## config.mk

```make
export PLATFORM = asap7
export DESIGN_NAME = jk_cmd_driver_flat
export DESIGN_NICKNAME = d
export VERILOG_FILES = /design/src/rtl/jk_cmd_driver_if.sv /design/src/rtl/jk_cmd_driver.sv /design/src/flat_wrapper.sv
export SDC_FILE = /design/constraint.sdc
export NUM_CORES = 1
export LEC_CHECK = 0
export ABC_AREA = 0
export BUFFER_PORTS_ARGS = -buffer_cell BUFx3_ASAP7_75t_R
export CORE_MARGIN = 2
export CORE_UTILIZATION = 50
export CORNER = TC
export DETAILED_ROUTE_END_ITERATION = 8
export PLACE_DENSITY = 0.7
export SYNTH_ARGS = -nofsm -noshare
export SYNTH_HDL_FRONTEND = slang
export SYNTH_SLANG_ARGS = --single-unit
export TNS_END_PERCENT = 10
```

## constraint.sdc

```tcl
# times in ps, capacitances in fF
create_clock -name clk -period 290 [get_ports clk]
set_clock_uncertainty 20 [all_clocks]
set_input_delay 0 -clock clk [delete_from_list [all_inputs] [get_ports clk]]
set_output_delay 0 -clock clk [all_outputs]
set_load 1 [all_outputs]
```

## src/rtl/jk_cmd_driver_if.sv

```systemverilog
// rtl/jk_cmd_driver_if.sv - command channel into the JK command driver
interface jk_cmd_driver_if #(
    parameter int REP_W = 4
);
    logic             cmd_valid;
    logic             cmd_ready;
    logic [1:0]       cmd_op;
    logic [REP_W-1:0] cmd_rep;

    modport master (output cmd_valid, output cmd_op, output cmd_rep, input cmd_ready);
    modport slave  (input cmd_valid, input cmd_op, input cmd_rep, output cmd_ready);
endinterface

```

## src/rtl/jk_cmd_driver.sv

```systemverilog
// rtl/jk_cmd_driver.sv - queued command driver for an external JK flip-flop
// Commands drive J/K for rep+1 cycles, then Q/Qn are checked against a shadow model.
module jk_cmd_driver #(
    parameter int DEPTH = 4,
    parameter int REP_W = 4
) (
    input  logic              clk,
    input  logic              reset,
    jk_cmd_driver_if.slave    cmd,
    output logic              J,
    output logic              K,
    input  logic              q_in,
    input  logic              qn_in,
    output logic              busy,
    output logic              done,
    output logic              err,
    input  logic              err_clr
);
    localparam int AW = $clog2(DEPTH);
    localparam int EW = REP_W + 2;
    localparam logic [AW:0] FULL = (AW+1)'(DEPTH);

    typedef enum logic [1:0] {IDLE, DRIVE, CHECK} state_t;

    logic [EW-1:0]    mem [DEPTH];
    logic [AW-1:0]    wr_ptr;
    logic [AW-1:0]    rd_ptr;
    logic [AW:0]      count;
    state_t           state;
    logic [1:0]       op;
    logic [REP_W-1:0] cnt;
    logic             exp_q;
    logic             push;
    logic             pop;
    logic             mismatch;

    assign cmd.cmd_ready = (count != FULL);
    assign push          = cmd.cmd_valid && cmd.cmd_ready;
    assign pop           = (state == IDLE) && (count != '0);
    assign mismatch      = (q_in != exp_q) || (qn_in == q_in);

    assign J    = (state == DRIVE) & op[1];
    assign K    = (state == DRIVE) & op[0];
    assign busy = (state != IDLE);

    always_ff @(posedge clk) begin
        if (push)
            mem[wr_ptr] <= {cmd.cmd_op, cmd.cmd_rep};
    end

    always_ff @(posedge clk or posedge reset) begin
        if (reset) begin
            wr_ptr <= '0;
            rd_ptr <= '0;
            count  <= '0;
        end else begin
            if (push)
                wr_ptr <= wr_ptr + 1'b1;
            if (pop)
                rd_ptr <= rd_ptr + 1'b1;
            case ({push, pop})
                2'b10:   count <= count + 1'b1;
                2'b01:   count <= count - 1'b1;
                default: count <= count;
            endcase
        end
    end

    // exp_q shadows the downstream flop, which also resets to Q=0
    always_ff @(posedge clk or posedge reset) begin
        if (reset) begin
            state <= IDLE;
            op    <= '0;
            cnt   <= '0;
            exp_q <= 1'b0;
            done  <= 1'b0;
            err   <= 1'b0;
        end else begin
            done <= 1'b0;
            case (state)
                IDLE: begin
                    if (pop) begin
                        {op, cnt} <= mem[rd_ptr];
                        state     <= DRIVE;
                    end
                end
                DRIVE: begin
                    case (op)
                        2'b01:   exp_q <= 1'b0;
                        2'b10:   exp_q <= 1'b1;
                        2'b11:   exp_q <= ~exp_q;
                        default: exp_q <= exp_q;
                    endcase
                    if (cnt == '0)
                        state <= CHECK;
                    else
                        cnt <= cnt - 1'b1;
                end
                CHECK: begin
                    done  <= 1'b1;
                    state <= IDLE;
                end
                default: state <= IDLE;
            endcase
            if (state == CHECK && mismatch)
                err <= 1'b1;
            else if (err_clr)
                err <= 1'b0;
        end
    end
endmodule

```

## src/flat_wrapper.sv

```systemverilog
// flat-port wrapper written by rule: the top's interface ports become plain ports
module jk_cmd_driver_flat 
#(
    parameter int DEPTH = 4,
    parameter int REP_W = 4
)
  (clk, reset, J, K, q_in, qn_in, busy, done, err, err_clr, cmd_cmd_valid, cmd_cmd_op, cmd_cmd_rep, cmd_cmd_ready);
  jk_cmd_driver_if #(.REP_W(REP_W)) cmd_i ();
  input  logic clk;
  input  logic reset;
  output logic J;
  output logic K;
  input  logic q_in;
  input  logic qn_in;
  output logic busy;
  output logic done;
  output logic err;
  input  logic err_clr;
  input wire logic [$bits(cmd_i.cmd_valid)-1:0] cmd_cmd_valid;
  input wire logic [$bits(cmd_i.cmd_op)-1:0] cmd_cmd_op;
  input wire logic [$bits(cmd_i.cmd_rep)-1:0] cmd_cmd_rep;
  output wire logic [$bits(cmd_i.cmd_ready)-1:0] cmd_cmd_ready;
  assign cmd_i.cmd_valid = cmd_cmd_valid;
  assign cmd_i.cmd_op = cmd_cmd_op;
  assign cmd_i.cmd_rep = cmd_cmd_rep;
  assign cmd_cmd_ready = cmd_i.cmd_ready;
  jk_cmd_driver #(.DEPTH(DEPTH), .REP_W(REP_W)) u_core (.clk(clk), .reset(reset), .cmd(cmd_i), .J(J), .K(K), .q_in(q_in), .qn_in(qn_in), .busy(busy), .done(done), .err(err), .err_clr(err_clr));
endmodule
```

Word-level counts from Yosys, hierarchy flattened
Memory sizes are Yosys's and may differ from the RTL's.
Index checks and enable logic that the tools add are counted.
- multiplexer cells: 13
- equal/unequal tests: 13
- reduce and logical (&&, ||, !) cells: 16
- add/sub/neg operators: 5
- $lt $le $gt $ge: 0
- multipliers: 0
- shift operators: 0
- div/mod/pow operators: 0
- bitwise gates (word level): 3
- operators by type and width (kind ; count):
    2-bit equality test, second input constant ; 4
    4-bit 2-to-1 mux ; 2
    4-bit case mux with 2 select lines ; 1
    2-bit nonzero test ; 4
    2-bit by 1-bit equality test with 1-bit output, second input constant ; 3
    3-bit case mux with 2 select lines ; 1
    2-bit AND reduction ; 3
    3-bit nonzero test ; 2
    1-bit 2-to-1 mux ; 5
    2-bit by 1-bit adder with 2-bit output, second input constant ; 2
    4-bit zero test ; 1
    2-bit 2-to-1 mux ; 2
    2-bit inequality test, second input constant ; 2
    2-bit case mux with 2 select lines ; 1
    4-bit by 1-bit subtractor with 4-bit output, second input constant ; 1
    3-bit by 1-bit adder with 3-bit output, second input constant ; 1
    1-bit logical AND ; 3
    3-bit inequality test, second input constant ; 1
    1-bit case mux with 3 select lines ; 1
    3-bit AND reduction ; 1
    3-bit by 1-bit subtractor with 3-bit output, second input constant ; 1
    1-bit bitwise AND ; 2
    2-bit zero test ; 1
    2-bit by 1-bit inequality test with 1-bit output, second input constant ; 1
    4 further kinds ; 4
- word-level logic and storage cells: 60
- ROM bits: 0
- latch bits: 0
- register bits after elaboration: 18
- memories: 1
- input bits: 12
- bits in writable memories: 24
- memories (name ; depth ; width ; rd ports ; clocked after memory_dff ; write ports ; RTL line ; text):
    u_core.mem ; 4 ; 6 ; 1 ; 0 ; 1 ; jk_cmd_driver.sv:25 ; logic [EW-1:0] mem [DEPTH];

Logic depth before layout (Yosys ltp)
Gate-level depths: netlist of run 1.
- word-level depth: 4
- mapped depth: 6

Worst setup path before layout of run 1
OpenSTA, ideal clock, no wires.
- path kind: register to register
- start point: reg u_core.count[0]
- end point: mem u_core.mem[2][0] (netlist name)
- required time: 249.9 ps
- slack: 48.6 ps
- data arrival time: 201.3 ps
- period minus slack after synthesis: 241.4 ps
- cell stages (with the launch flop): 6
- path through: DFFASRHQNx1 > NAND2x1 > OA211x2 > BUFx3 > AND3x1 > AO21x1
- longest elaborated chain between the ends: 4
- ends and longest elaborated chain (what ; RTL line ; text):
    from (decl) ; jk_cmd_driver.sv:28 ; logic [AW:0] count;
    from (signal assigned) ; jk_cmd_driver.sv:62 ; 2'b10: count <= count + 1'b1;
    from (signal assigned) ; jk_cmd_driver.sv:63 ; 2'b01: count <= count - 1'b1;
    from (signal assigned) ; jk_cmd_driver.sv:64 ; default: count <= count;
    3-bit inequality test ; jk_cmd_driver.sv:37 ; assign cmd.cmd_ready = (count != FULL);
    1-bit logical AND ; jk_cmd_driver.sv:38 ; assign push = cmd.cmd_valid && cmd.cmd_ready;
    1-bit 2-to-1 mux ; jk_cmd_driver.sv:47 ; if (push)
    1-bit 2-to-1 mux (not written as such) ; jk_cmd_driver.sv:48 ; mem[wr_ptr] <= {cmd.cmd_op, cmd.cmd_rep};
    to (decl) ; jk_cmd_driver.sv:25 ;
Every way passes these cells.

Worst setup path after layout of run 1
- start point: reg u_core.state[1]
- end point: reg u_core.cnt[2]
- longest elaborated chain between the ends: 4
- elaborated cells on any way between the ends: 8
- classes of those cells: eq/ne (3); mux (1); reduce/logical (4)
- ends and longest elaborated chain (what ; RTL line ; text):
    from (decl) ; jk_cmd_driver.sv:29 ; state_t state;
    from (signal assigned) ; jk_cmd_driver.sv:72 ; state <= IDLE;
    from (signal assigned) ; jk_cmd_driver.sv:84 ; state <= DRIVE;
    from (signal assigned) ; jk_cmd_driver.sv:95 ; state <= CHECK;
    2-bit zero test ; jk_cmd_driver.sv:39, jk_cmd_driver.sv:80 ;
    1-bit logical AND ; jk_cmd_driver.sv:39 ; assign pop = (state == IDLE) && (count != '0);
    2-bit by 1-bit inequality test with 1-bit output (no line) ; - ;
    3-bit AND reduction (no line) ; - ;
    to (signal assigned) ; jk_cmd_driver.sv:83 ; {op, cnt} <= mem[rd_ptr];
    to (signal assigned) ; jk_cmd_driver.sv:97 ; cnt <= cnt - 1'b1;
    to (decl) ; jk_cmd_driver.sv:31 ; logic [REP_W-1:0] cnt;
Parallel ways exist; a longest one is shown, timed or not.
A chain may end at the register's enable or synchronous reset.

==> results of run 1 <==
## cells in the final DEF (no fill, tap or decap), drive strengths merged, types with 4 or more instances in the layout
cell type / n
AO221: 4
AND4: 4
OR4: 6
OR3: 5
OA211: 9
DFFASRHQN: 18
XNOR2: 6
OA21: 12
AO21: 26
BUF: 71
TIEHI: 18
INV: 46
DFFHQN: 24
AND2: 7
AND3: 26
NAND2: 20
## area by class of cell
class                           instances  area share [%]
Tie cell                               18           2.063
Clock buffer                            7           2.293
Sequential cell                        42           36.22
Multi-Input combinational cell        138           36.57
Timing Repair Buffer                   64           13.22
Tap cell                               56           4.280
Inverter                               45           5.159
Clock inverter                          1          0.1911
## cell families (layout without fill, tap and decap cells)
family	Yosys count	count (layout)	share of synthesized area, %
XOR/XNOR	6	6	3.147
AND/OR/NAND/NOR	72	72	21.42
flip-flops	42	42	44.53
buffers and inverters	57	117	10.38
other	1	18	0.1409
AO/OA/AOI/OAI	60	60	20.39
## routing by layer
metal	track usage [%]	vias to the layer above
M1	-	932
M2	11.17	1268
M3	11.11	141
M4	1.531	25
M5	1.781	2
M6	0	0
M7	0	-
## how the worst max path moves through the flow
stage                                from  depth (start not counted)  slack, ps                to
after floorplan           u_core.count[0]                          5         49  u_core.mem[2][0]
after global placement    u_core.state[1]                          4         27     u_core.cnt[2]
after detailed placement  u_core.state[1]                          4         24     u_core.cnt[2]
after CTS                 u_core.state[1]                          4         16   u_core.count[0]
after global routing      u_core.state[1]                          4          6     u_core.cnt[2]
final                     u_core.state[1]                          4         17     u_core.cnt[2]
## synth_stat cells, types with 2 or more instances
| cell type | instances |
|---|---|
| OA211x2_ASAP7_75t_R | 9 |
| OR4x1_ASAP7_75t_R | 6 |
| AO32x1_ASAP7_75t_R | 2 |
| OAI21x1_ASAP7_75t_R | 2 |
| BUFx3_ASAP7_75t_R | 3 |
| AOI21x1_ASAP7_75t_R | 2 |
| AOI211x1_ASAP7_75t_R | 2 |
| AO221x1_ASAP7_75t_R | 4 |
| AND3x1_ASAP7_75t_R | 26 |
| OR3x1_ASAP7_75t_R | 5 |
| AND5x1_ASAP7_75t_R | 2 |
| NAND2x1_ASAP7_75t_R | 19 |
| AO21x1_ASAP7_75t_R | 26 |
| OA21x2_ASAP7_75t_R | 12 |
| BUFx6f_ASAP7_75t_R | 4 |
| DFFASRHQNx1_ASAP7_75t_R | 18 |
| BUFx2_ASAP7_75t_R | 4 |
| AND2x2_ASAP7_75t_R | 6 |
| AND4x1_ASAP7_75t_R | 4 |
| INVx1_ASAP7_75t_R | 45 |
| XNOR2x2_ASAP7_75t_R | 5 |
| DFFHQNx1_ASAP7_75t_R | 24 |
## flip-flops by register name, indices dropped and copies added, names as in the netlist
register and count:
u_core.rd_ptr 2, u_core.wr_ptr 2, u_core.count 3, u_core.cnt 4
u_core.err 1, u_core.state 2, u_core.op 2, u_core.mem 24
u_core.exp_q 1, u_core.done 1
## per-stage QoR
stage	cell area (um2)	worst slack, ps
floorplan	31.78	48.59
global placement	34.44	26.68
detailed placement	34.44	23.68
CTS	38.16	16.21
global route	38.16	5.721
finish	38.16	17.14
## what timing repair did
item	in CTS	in global routing
gates resized for setup	0	0
endpoints found under the hold margin	47	0
hold buffers	38	0
## tightest hold or removal path, cell delays in order
cell               delay [ps]
BUFx2_ASAP7_75t_R          15
BUFx2_ASAP7_75t_R          17
BUFx3_ASAP7_75t_R          16
BUFx2_ASAP7_75t_R          17
INVx1_ASAP7_75t_R           9
BUFx2_ASAP7_75t_R          44
## power by group through the flow
stage                     Clock, mW  Sequential, mW  Combinational [mW]
after global placement            0           0.371               0.467
after floorplan                   0           0.364               0.425
after detailed placement          0           0.372               0.466
after global routing          0.121           0.369               0.506
final                         0.116           0.364               0.484
after CTS                     0.115           0.364               0.483
==> run_results.csv, run 1 <==
group,metric,value,unit
routing,dr_wl_m4,48,um
setup_path,ff2ff_path_depth,4,
clock_tree,h_tree_level_count,2,
finish,drive_above_1_share,33.65,%
setup_path,timing.critical_path.from_type,"flip-flop",
sta,hold_violations,0,
power_and_ir_drop,finalPower,963.5,uW
setup_path,worst_setup_slack_for_register_to_register_paths,17,ps
place,hpwl,409.2,um
clock_tree,post-cts-setup-buffer-count,0,
finish,area_grow_syn2layout,22.92,%
synthesis,most_area_consuming_cells_after_synthesis,"DFFHQNx1_ASAP7_75t_R 23%, DFFASRHQNx1_ASAP7_75t_R 22%, AND3x1_ASAP7_75t_R 7.3%, AO21x1_ASAP7_75t_R 7.3%, INVx1_ASAP7_75t_R 6.3%",
sta,whs,0.9327,ps
finish,final_cells,371,
sta,final-max-slew-violation-count,0,
setup_path,crit_path_end_kind,"flip-flop",
power_and_ir_drop,internal_power,610.6,uW
place,io_buffer_count,17,
synthesis,postSynth.topFlopCell,"DFFHQNx1_ASAP7_75t_R",
clock_tree,cts_buffers,5,
synthesis,ys_seq_elements,42,
finish,antennaDiodeCount,0,
clock_tree,clock_tree.buffer_depth,2,
routing,post_drt_via_cell_ratio,6.383,
sta,final_min_period,272.9,ps
clock_tree,root_buffer,"BUFx2_ASAP7_75t_R",
finish,fill_cells,343,
floorplanning,rows,28,
grt,grt_pass1_vias,2147,
power_and_ir_drop,power.sequential.fraction,37.8,%
power_and_ir_drop,powerDensity,25250,mW/mm2
routing,route.layer.m2.wl,215,um
floorplanning,start_util,52.80,%
setup_path,regToRegEndpoint,"u_core.cnt[2]",
synthesis,synth-warning-count,1,
power_and_ir_drop,vdd_drop_max,0.005278,V
setup_path,crit_path_max_delay_family,"compound AO/OA/AOI/OAI gates",
routing,violation_count_after_the_first_detailed_route_iteration,54,
sta,clock.fmax,3665,MHz
hold_path,holdCritPathClass,"primary input to async pin",
grt,grt_start_max_net_pins,21,
routing,detailroute.via_count,2368,
setup_path,crit_buf_inv,0,
setup_path,slowest_stage,"DFFASRHQNx1_ASAP7_75t_R",
outcome,run_status,"finished, final reports clean",
synthesis,post-synth-top-area-fraction,22.55,%
power_and_ir_drop,power_switching,352.8,uW
synthesis,seq_total_area_yosys,44.53,%
setup_path,crit_path_cell_trace,"NAND2x2 > AO21x1 > AO32x1 > AO221x1",
routing,finalWirelength,591,um
clock_tree,register_clock_pin_slew_on_the_reported_worst_setup_and_hold_paths,42,ps
floorplanning,chipHeight,11.88,um
setup_path,crit-reg2reg-launch,"u_core.state[1]",
sta,timing.slew.headroom,75.68,%
synthesis,synth_area_per_cell,0.1304,um2
setup_path,path_class,"flip-flop to flip-flop",
routing,avgRoutedWirePerCell,1.593,um
sta,rsz0062_at_grt,"false",
grt,groute.usage.overall,5.287,%
grt,grt_first_pass_wirelength,961,um
clock_tree,numClockSinks,42,
synthesis,synth_cells,238,
finish,total_area_of_multi_input_combinational_cells,13.95,um2
finish,seqCellArea,13.82,um2
setup_path,required,308,ps
finish,final_net_count,326,
finish,fin_util,64.91,%
power_and_ir_drop,power_frac_comb,50.2,%
setup_path,cp_max_fo,9,
floorplanning,num_io_pins,18,
routing,first_pass_iters,4,
place,globalplace.congestion,0.5632,
synthesis,yosysUniqueCellTypes,30,
floorplanning,die_x,11.88,um
sta,totalNegativeSetupSlack,0,ps
sta,finalSetupViolCount,0,
sta,worstMarginPinSlew,77.84,ps
setup_path,critical_path_arrival,291,ps
place,post-place-cells,325,
power_and_ir_drop,power.switching_fraction,36.62,%
clock_tree,insertion_delay,56,ps
sta,final_min_period_over_clock_period,94.09,%
clock_tree,tritoncts_clock_tree,"built",
job,drv.max_cap_violation_count,0,
power_and_ir_drop,leakage,28.45,nW
grt,gr_overflow_total,0,
power_and_ir_drop,clkPwrFrac,12.0,%
floorplanning,core_box_area,58.79,um2
setup_path,crit_path_max_incr_delay,95,ps
synthesis,synth-async-reset-ratio,42.86,%
floorplanning,die_area,141.1,um2
routing,detail_route.drc_violations,0,
synthesis,mappedNetlistArea,31.04,um2
routing,detailroute.wirelength.m3,304,um
routing,drt.antenna.violating_nets,0,
synthesis,post_synth_top_area_cell,"DFFHQNx1_ASAP7_75t_R",
(Power assumes the default switching activity.)
==> inputs of run 2 (changes only) <==
==> constraint.sdc (replaced) <==
# times in ps, capacitances in fF
create_clock -name clk -period 260 [get_ports clk]
set_clock_uncertainty 20 [all_clocks]
set_input_delay 0 -clock clk [delete_from_list [all_inputs] [get_ports clk]]
set_output_delay 0 -clock clk [all_outputs]
set_load 1 [all_outputs]
==> run 2 against run 1 <==
  * The flow now finishes with violations (hold timing)
  * Global-route usage up 0.20 points
  * Register-to-register slack got worse by 8 ps
  * Sequential share of layout area fell by 0.67 points
  * Flip-flop and latch count did not move
  * Via count is 0.25% lower
  * Sequential power is 10% higher
  * Worst hold slack lost 0.95 ps
  * Power rose by 12%
  * Critical path depth shrank 1
  * Die area unchanged
  * Cell count rose by 3.0%
  * Critical path type unchanged
  * Critical endpoint is now u_core.mem[2][3]
  * Largest cell class unchanged
==> run_results.csv, run 2 (synthesized netlist as in run 1, its figures left out) <==
group,metric,value,unit
routing,violation_count_after_the_first_detailed_route_iteration,89,
hold_path,holdCritPathClass,"primary input to async pin",
sta,final_min_period,251.2,ps
finish,finish.instance_area,38.87,um2
routing,post_drt_via_cell_ratio,6.183,
sta,clock.fmax,3980,MHz
setup_path,crit_path_end_kind,"flip-flop",
grt,grt_pass1_vias,2234,
sta,final_min_period_over_clock_period,96.63,%
floorplanning,start_util,52.80,%
power_and_ir_drop,leakage,29.41,nW
floorplanning,die_area,141.1,um2
clock_tree,clock_tree.buffer_depth,2,
sta,final-max-slew-violation-count,0,
clock_tree,tritoncts_clock_tree,"built",
floorplanning,chipHeight,11.88,um
routing,finalWirelength,604,um
clock_tree,cts_buffers,5,
sta,totalNegativeSetupSlack,0,ps
setup_path,slowest_stage,"DFFASRHQNx1_ASAP7_75t_R",
place,globalplace.congestion,0.5711,
clock_tree,insertion_delay,56,ps
setup_path,crit_path_max_incr_delay,89,ps
routing,detail_route.drc_violations,0,
power_and_ir_drop,finalPower,1.078,mW
power_and_ir_drop,power_switching,398.5,uW
job,drv.max_cap_violation_count,0,
place,hpwl,428.4,um
finish,fin_util,66.12,%
power_and_ir_drop,vdd_drop_max,0.006242,V
finish,antennaDiodeCount,0,
setup_path,crit_start,"u_core.count[2]",
grt,grt_first_pass_wirelength,998,um
finish,registers.top_by_ff_count,"u_core.mem",
power_and_ir_drop,internal_power,679.0,uW
routing,avgRoutedWirePerCell,1.581,um
sta,worstMarginPinSlew,79.31,ps
routing,drt.antenna.violating_nets,0,
finish,largest_register_ffs,24,
finish,layout.cells.most_common_list,"45 x INVx1_ASAP7_75t_R, 44 x BUFx2_ASAP7_75t_R, 36 x BUFx3_ASAP7_75t_R",
place,placed_area,35.11,um2
setup_path,crit-reg2reg-launch,"u_core.count[2]",
clock_tree,root_buffer,"BUFx2_ASAP7_75t_R",
sta,hold_violations,2,
sta,rsz0062_at_grt,"true",
setup_path,timing.critical_path.from_type,"flip-flop",
power_and_ir_drop,clkPwrFrac,8.7,%
sta,finalSetupViolCount,0,
clock_tree,register_clock_pin_slew_on_the_reported_worst_setup_and_hold_paths,38,ps
power_and_ir_drop,powerDensity,27720,mW/mm2
setup_path,cp_max_fo,14,
finish,drive_above_1_share,36.20,%
finish,area_grow_syn2layout,25.22,%
setup_path,path_class,"flip-flop to flip-flop",
outcome,run_status,"finished with violations",
grt,gr_overflow_total,0,
floorplanning,core_box_area,58.79,um2
finish,fill_cells,337,
finish,final_net_count,337,
floorplanning,num_io_pins,18,
power_and_ir_drop,power.switching_fraction,36.98,%
setup_path,ff2ff_path_depth,3,
routing,detailroute.via_count,2362,
floorplanning,rows,28,
clock_tree,numClockSinks,42,
power_and_ir_drop,power_frac_comb,54.0,%
sta,timing.slew.headroom,75.22,%
clock_tree,h_tree_level_count,2,
setup_path,required,284,ps
setup_path,critical_path_arrival,275,ps
finish,final_cells,382,
floorplanning,die_x,11.88,um
power_and_ir_drop,power.sequential.fraction,37.3,%
finish,final_common_cell,"INVx1_ASAP7_75t_R",
outcome,violations,"hold timing",
setup_path,crit_path_cell_trace,"OA211x2 > NAND2x1 > AO21x1",
sta,whs,-0.01464,ps
finish,largestRegisters,"u_core.mem x24, u_core.cnt x4, u_core.count x3",
place,post-place-cells,332,
place,io_buffer_count,17,
routing,first_pass_iters,6,
grt,grt_start_max_net_pins,19,
grt,groute.usage.overall,5.486,%
## run 2: cell type report
class / instances / area (um2) / area share, %
timing repair buffer: 75 / 6.065 / 15.60
multi-input combinational: 138 / 13.97 / 35.93
inverter: 45 / 1.968 / 5.064
sequential: 42 / 13.82 / 35.56
clock buffer: 7 / 0.5540 / 1.425
tap: 56 / 1.633 / 4.201
tie: 18 / 0.7873 / 2.026
clock inverter: 1 / 0.07290 / 0.1875
## run 2: per-stage QoR
stage,hold WS (ps),setup WS (ps)
floorplan,-11.80,18.59
global placement,5.137,14.58
detailed placement,5.749,10.43
CTS,0.6166,5.368
global route,0.4887,-0.08316
finish,-0.01464,8.759
## run 2: what timing repair did
item,4_1_cts,5_1_grt
setup endpoints to repair,0,4
setup buffers,0,4
endpoints found under the hold margin,46,0
hold buffers,38,0
gates resized for setup,0,1
## run 2: metal layers
metal | part of all wire, % | wire length (um) | GRT usage (%)
M3 | 52 | 317 | 11.72
M2 | 36 | 216 | 11.36
M7 | 0 | 0 | 0
M5 | 4.0 | 24 | 2.018
M4 | 7.6 | 46 | 1.415
M6 | 0 | 0 | 0
## run 2: final timing paths
path,slack (ps),end
max,9,u_core.mem[2][3]
min,-0.01,u_core.state[0]
max reg2reg,9,u_core.mem[2][3]
min reg2reg,44,u_core.mem[1][3]
max in group asynchronous,190,u_core.count[1]
min in group clk,5,u_core.err
## run 2: worst max-delay path, delay by kind of cell (launching register included)
kind | cells | cell delay, ps
simple gates | 1 | 40
flops | 1 | 89
compound gates | 2 | 90
## run 2: power by group through the flow
stage | Combinational, mW | Clock [mW] | Sequential (mW)
floorplan | 0.474 | 0 | 0.406
global placement | 0.548 | 0 | 0.409
detailed placement | 0.551 | 0 | 0.411
CTS | 0.569 | 0.0951 | 0.402
global route | 0.611 | 0.101 | 0.408
finish | 0.582 | 0.0940 | 0.402
==> inputs of run 3 (changes only) <==
--- a/config.mk
+++ b/config.mk
@@ -11,7 +11,7 @@
 export CORE_UTILIZATION = 50
 export CORNER = TC
 export DETAILED_ROUTE_END_ITERATION = 8
-export PLACE_DENSITY = 0.7
+export PLACE_DENSITY = 0.77
 export SYNTH_ARGS = -nofsm -noshare
 export SYNTH_HDL_FRONTEND = slang
 export SYNTH_SLANG_ARGS = --single-unit
==> run 3 against run 2 <==
  * The run ends with setup timing unresolved
  * Core utilization down 0.47 points
  * Clock power increased by 9.6%
  * Highest routed layer unchanged
  * Fmax decreased by 4.0%
  * Clock-buffer cell count increased by 1
  * Setup slack got worse by 11 ps
  * Via count decreased by 0.34%
  * Flip-flop and latch count is the same
  * Largest power group unchanged
  * Global-route usage shrank 0.14 points
  * Non-clock buffer count is 5 lower
==> run_results.csv, run 3 (synthesized netlist as in run 1, its figures left out) <==
group,metric,value,unit
outcome,run_status,"finished with violations",
outcome,violations,"setup timing",
sta,final_min_period,261.8,ps
sta,final-max-slew-violation-count,0,
power_and_ir_drop,finalPower,1.071,mW
floorplanning,rows,28,
finish,seqCellArea,13.82,um2
setup_path,critical_path_arrival,285,ps
routing,detailroute.via_count,2354,
setup_path,crit-reg2reg-launch,"u_core.count[0]",
routing,avgRoutedWirePerCell,1.623,um
place,globalplace.congestion,0.6127,
place,post-place-cells,330,
floorplanning,start_util,52.80,%
sta,clock.fmax,3820,MHz
grt,grt_pass1_vias,2157,
sta,hold_violations,0,
job,drv.max_cap_violation_count,0,
clock_tree,numClockSinks,42,
setup_path,crit_path_cell_trace,"BUFx3 > NAND2x1 > OA211x2 > NAND2x1 > AO21x1",
setup_path,worst_setup_slack_for_register_to_register_paths,-2,ps
sta,final_min_period_over_clock_period,100.7,%
finish,registers.top_by_ff_count,"u_core.mem",
routing,detail_route.drc_violations,0,
setup_path,path_class,"flip-flop to flip-flop",
finish,drive_above_1_share,35.51,%
clock_tree,cts_buffers,5,
setup_path,cp_num_cells,5,
routing,violation_count_after_the_first_detailed_route_iteration,72,
setup_path,timing.critical_path.from_type,"flip-flop",
finish,final_common_cell,"INVx1_ASAP7_75t_R",
sta,totalNegativeSetupSlack,-11.00,ps
setup_path,regToRegEndpoint,"u_core.mem[2][3]",
setup_path,cp_max_fo,14,
place,io_buffer_count,17,
finish,fill_cells,306,
setup_path,timing.critical_path.mode_cell,"NAND2x1_ASAP7_75t_R",
finish,largestRegisters,"u_core.mem x24, u_core.cnt x4, u_core.count x3",
clock_tree,tritoncts_clock_tree,"built",
sta,worstMarginPinSlew,83.73,ps
setup_path,required,283,ps
hold_path,min_from,"qn_in",
setup_path,crit_start,"u_core.count[0]",
clock_tree,root_buffer,"BUFx2_ASAP7_75t_R",
setup_path,crit_buf_inv,1,
routing,post_drt_via_cell_ratio,6.244,
routing,finalWirelength,612,um
hold_path,holdCritPathClass,"primary input to flip-flop",
clock_tree,register_clock_pin_slew_on_the_reported_worst_setup_and_hold_paths,38,ps
grt,grt_first_pass_wirelength,977,um
sta,finalSetupViolCount,12,
sta,timing.slew.headroom,73.83,%
setup_path,crit_path_end_kind,"flip-flop",
finish,total_area_of_multi_input_combinational_cells,14.04,um2
clock_tree,insertion_delay,55,ps
sta,rsz0062_at_grt,"true",
floorplanning,num_io_pins,18,
setup_path,ff2ff_path_depth,5,
finish,final_net_count,332,
floorplanning,chipHeight,11.88,um
finish,final_cells,377,
finish,largest_register_ffs,24,
routing,drt.antenna.violating_nets,0,
finish,area_grow_syn2layout,24.33,%
clock_tree,clock_tree.buffer_depth,2,
place,placed_area,34.93,um2
setup_path,crit_path_max_incr_delay,70,ps
grt,groute.usage.overall,5.350,%
power_and_ir_drop,vdd_drop_max,0.005658,V
floorplanning,die_area,141.1,um2
floorplanning,core_box_area,58.79,um2
sta,post-route-worst-setup-slack,-1.791,ps
finish,antennaDiodeCount,0,
clock_tree,h_tree_level_count,2,
floorplanning,die_x,11.88,um
finish,layout.cells.most_common_list,"45 x INVx1_ASAP7_75t_R, 43 x BUFx2_ASAP7_75t_R, 31 x BUFx3_ASAP7_75t_R",
setup_path,crit_path_max_delay_family,"compound AO/OA/AOI/OAI gates",
setup_path,slowest_stage,"DFFASRHQNx1_ASAP7_75t_R",
power_and_ir_drop,powerDensity,27760,mW/mm2
finish,finish.instance_area,38.59,um2
place,hpwl,437.9,um
setup_path,endpoint,"u_core.mem[2][3]",
power_and_ir_drop,leakage,29.03,nW
routing,first_pass_iters,4,
grt,gr_overflow_total,0,
sta,whs,6.481,ps
grt,grt_start_max_net_pins,21,
run 3: cell count changes in the layout (fill, tap and decap cells not counted), sizes merged:
cell and change:
BUF -4, INV -1
run 3: worst register-to-register path, stage by stage, from the launching register on:
cell and delay [ps]:
DFFASRHQNx1_ASAP7_75t_R 70, BUFx3_ASAP7_75t_R 28, NAND2x1_ASAP7_75t_R 12, OA211x2_ASAP7_75t_R 53, NAND2x1_ASAP7_75t_R 41, AO21x1_ASAP7_75t_R 27
run 3: stage by stage:
stage | utilization [%] | worst slack, ps
floorplan | - | 18.59
global placement | 59.42 | 6.411
detailed placement | 59.42 | 2.556
CTS | 65.53 | 3.129
global route | 65.65 | -9.239
finish | 65.65 | -1.791
run 3: layout make-up:
class / instances / area share, %
Tie cell: 18 / 2.040
Inverter: 45 / 5.100
Tap cell: 56 / 4.231
Multi-Input combinational cell: 138 / 36.38
Sequential cell: 42 / 35.81
Timing Repair Buffer: 70 / 14.58
Clock buffer: 8 / 1.851
run 3: worst min path at each step:
stage	to	slack, ps	cells after the start
2_1_floorplan	u_core.mem[3][1]	-12	1
3_3_place_gp	u_core.err	6	3
3_5_place_dp	u_core.err	7	3
4_1_cts	u_core.err	4	5
5_1_grt	u_core.err	4	5
6_report	u_core.err	6	5
run 3: what timing repair did:
item | 4_1_cts | 5_1_grt
hold endpoints to repair | 47 | 0
hold buffers | 38 | 0
endpoints found under the setup margin | 3 | 25
setup buffers | 1 | 0
resized for setup | 1 | 2
run 3: layer usage:
metal / track usage [%] / routed length (um) / share of wire (%)
M7: 0 / 0 / 0
M6: 0 / 0 / 0
M5: 1.484 / 14 / 2.3
M4: 1.791 / 56 / 9.2
M3: 10.89 / 299 / 49
M2: 11.76 / 242 / 40
run 3: where the power goes:
group          leakage [nW]  switching (mW)  internal, mW
clock                 0.750          0.0624        0.0405
combinational          19.7           0.274         0.293
sequential             8.57          0.0599         0.341
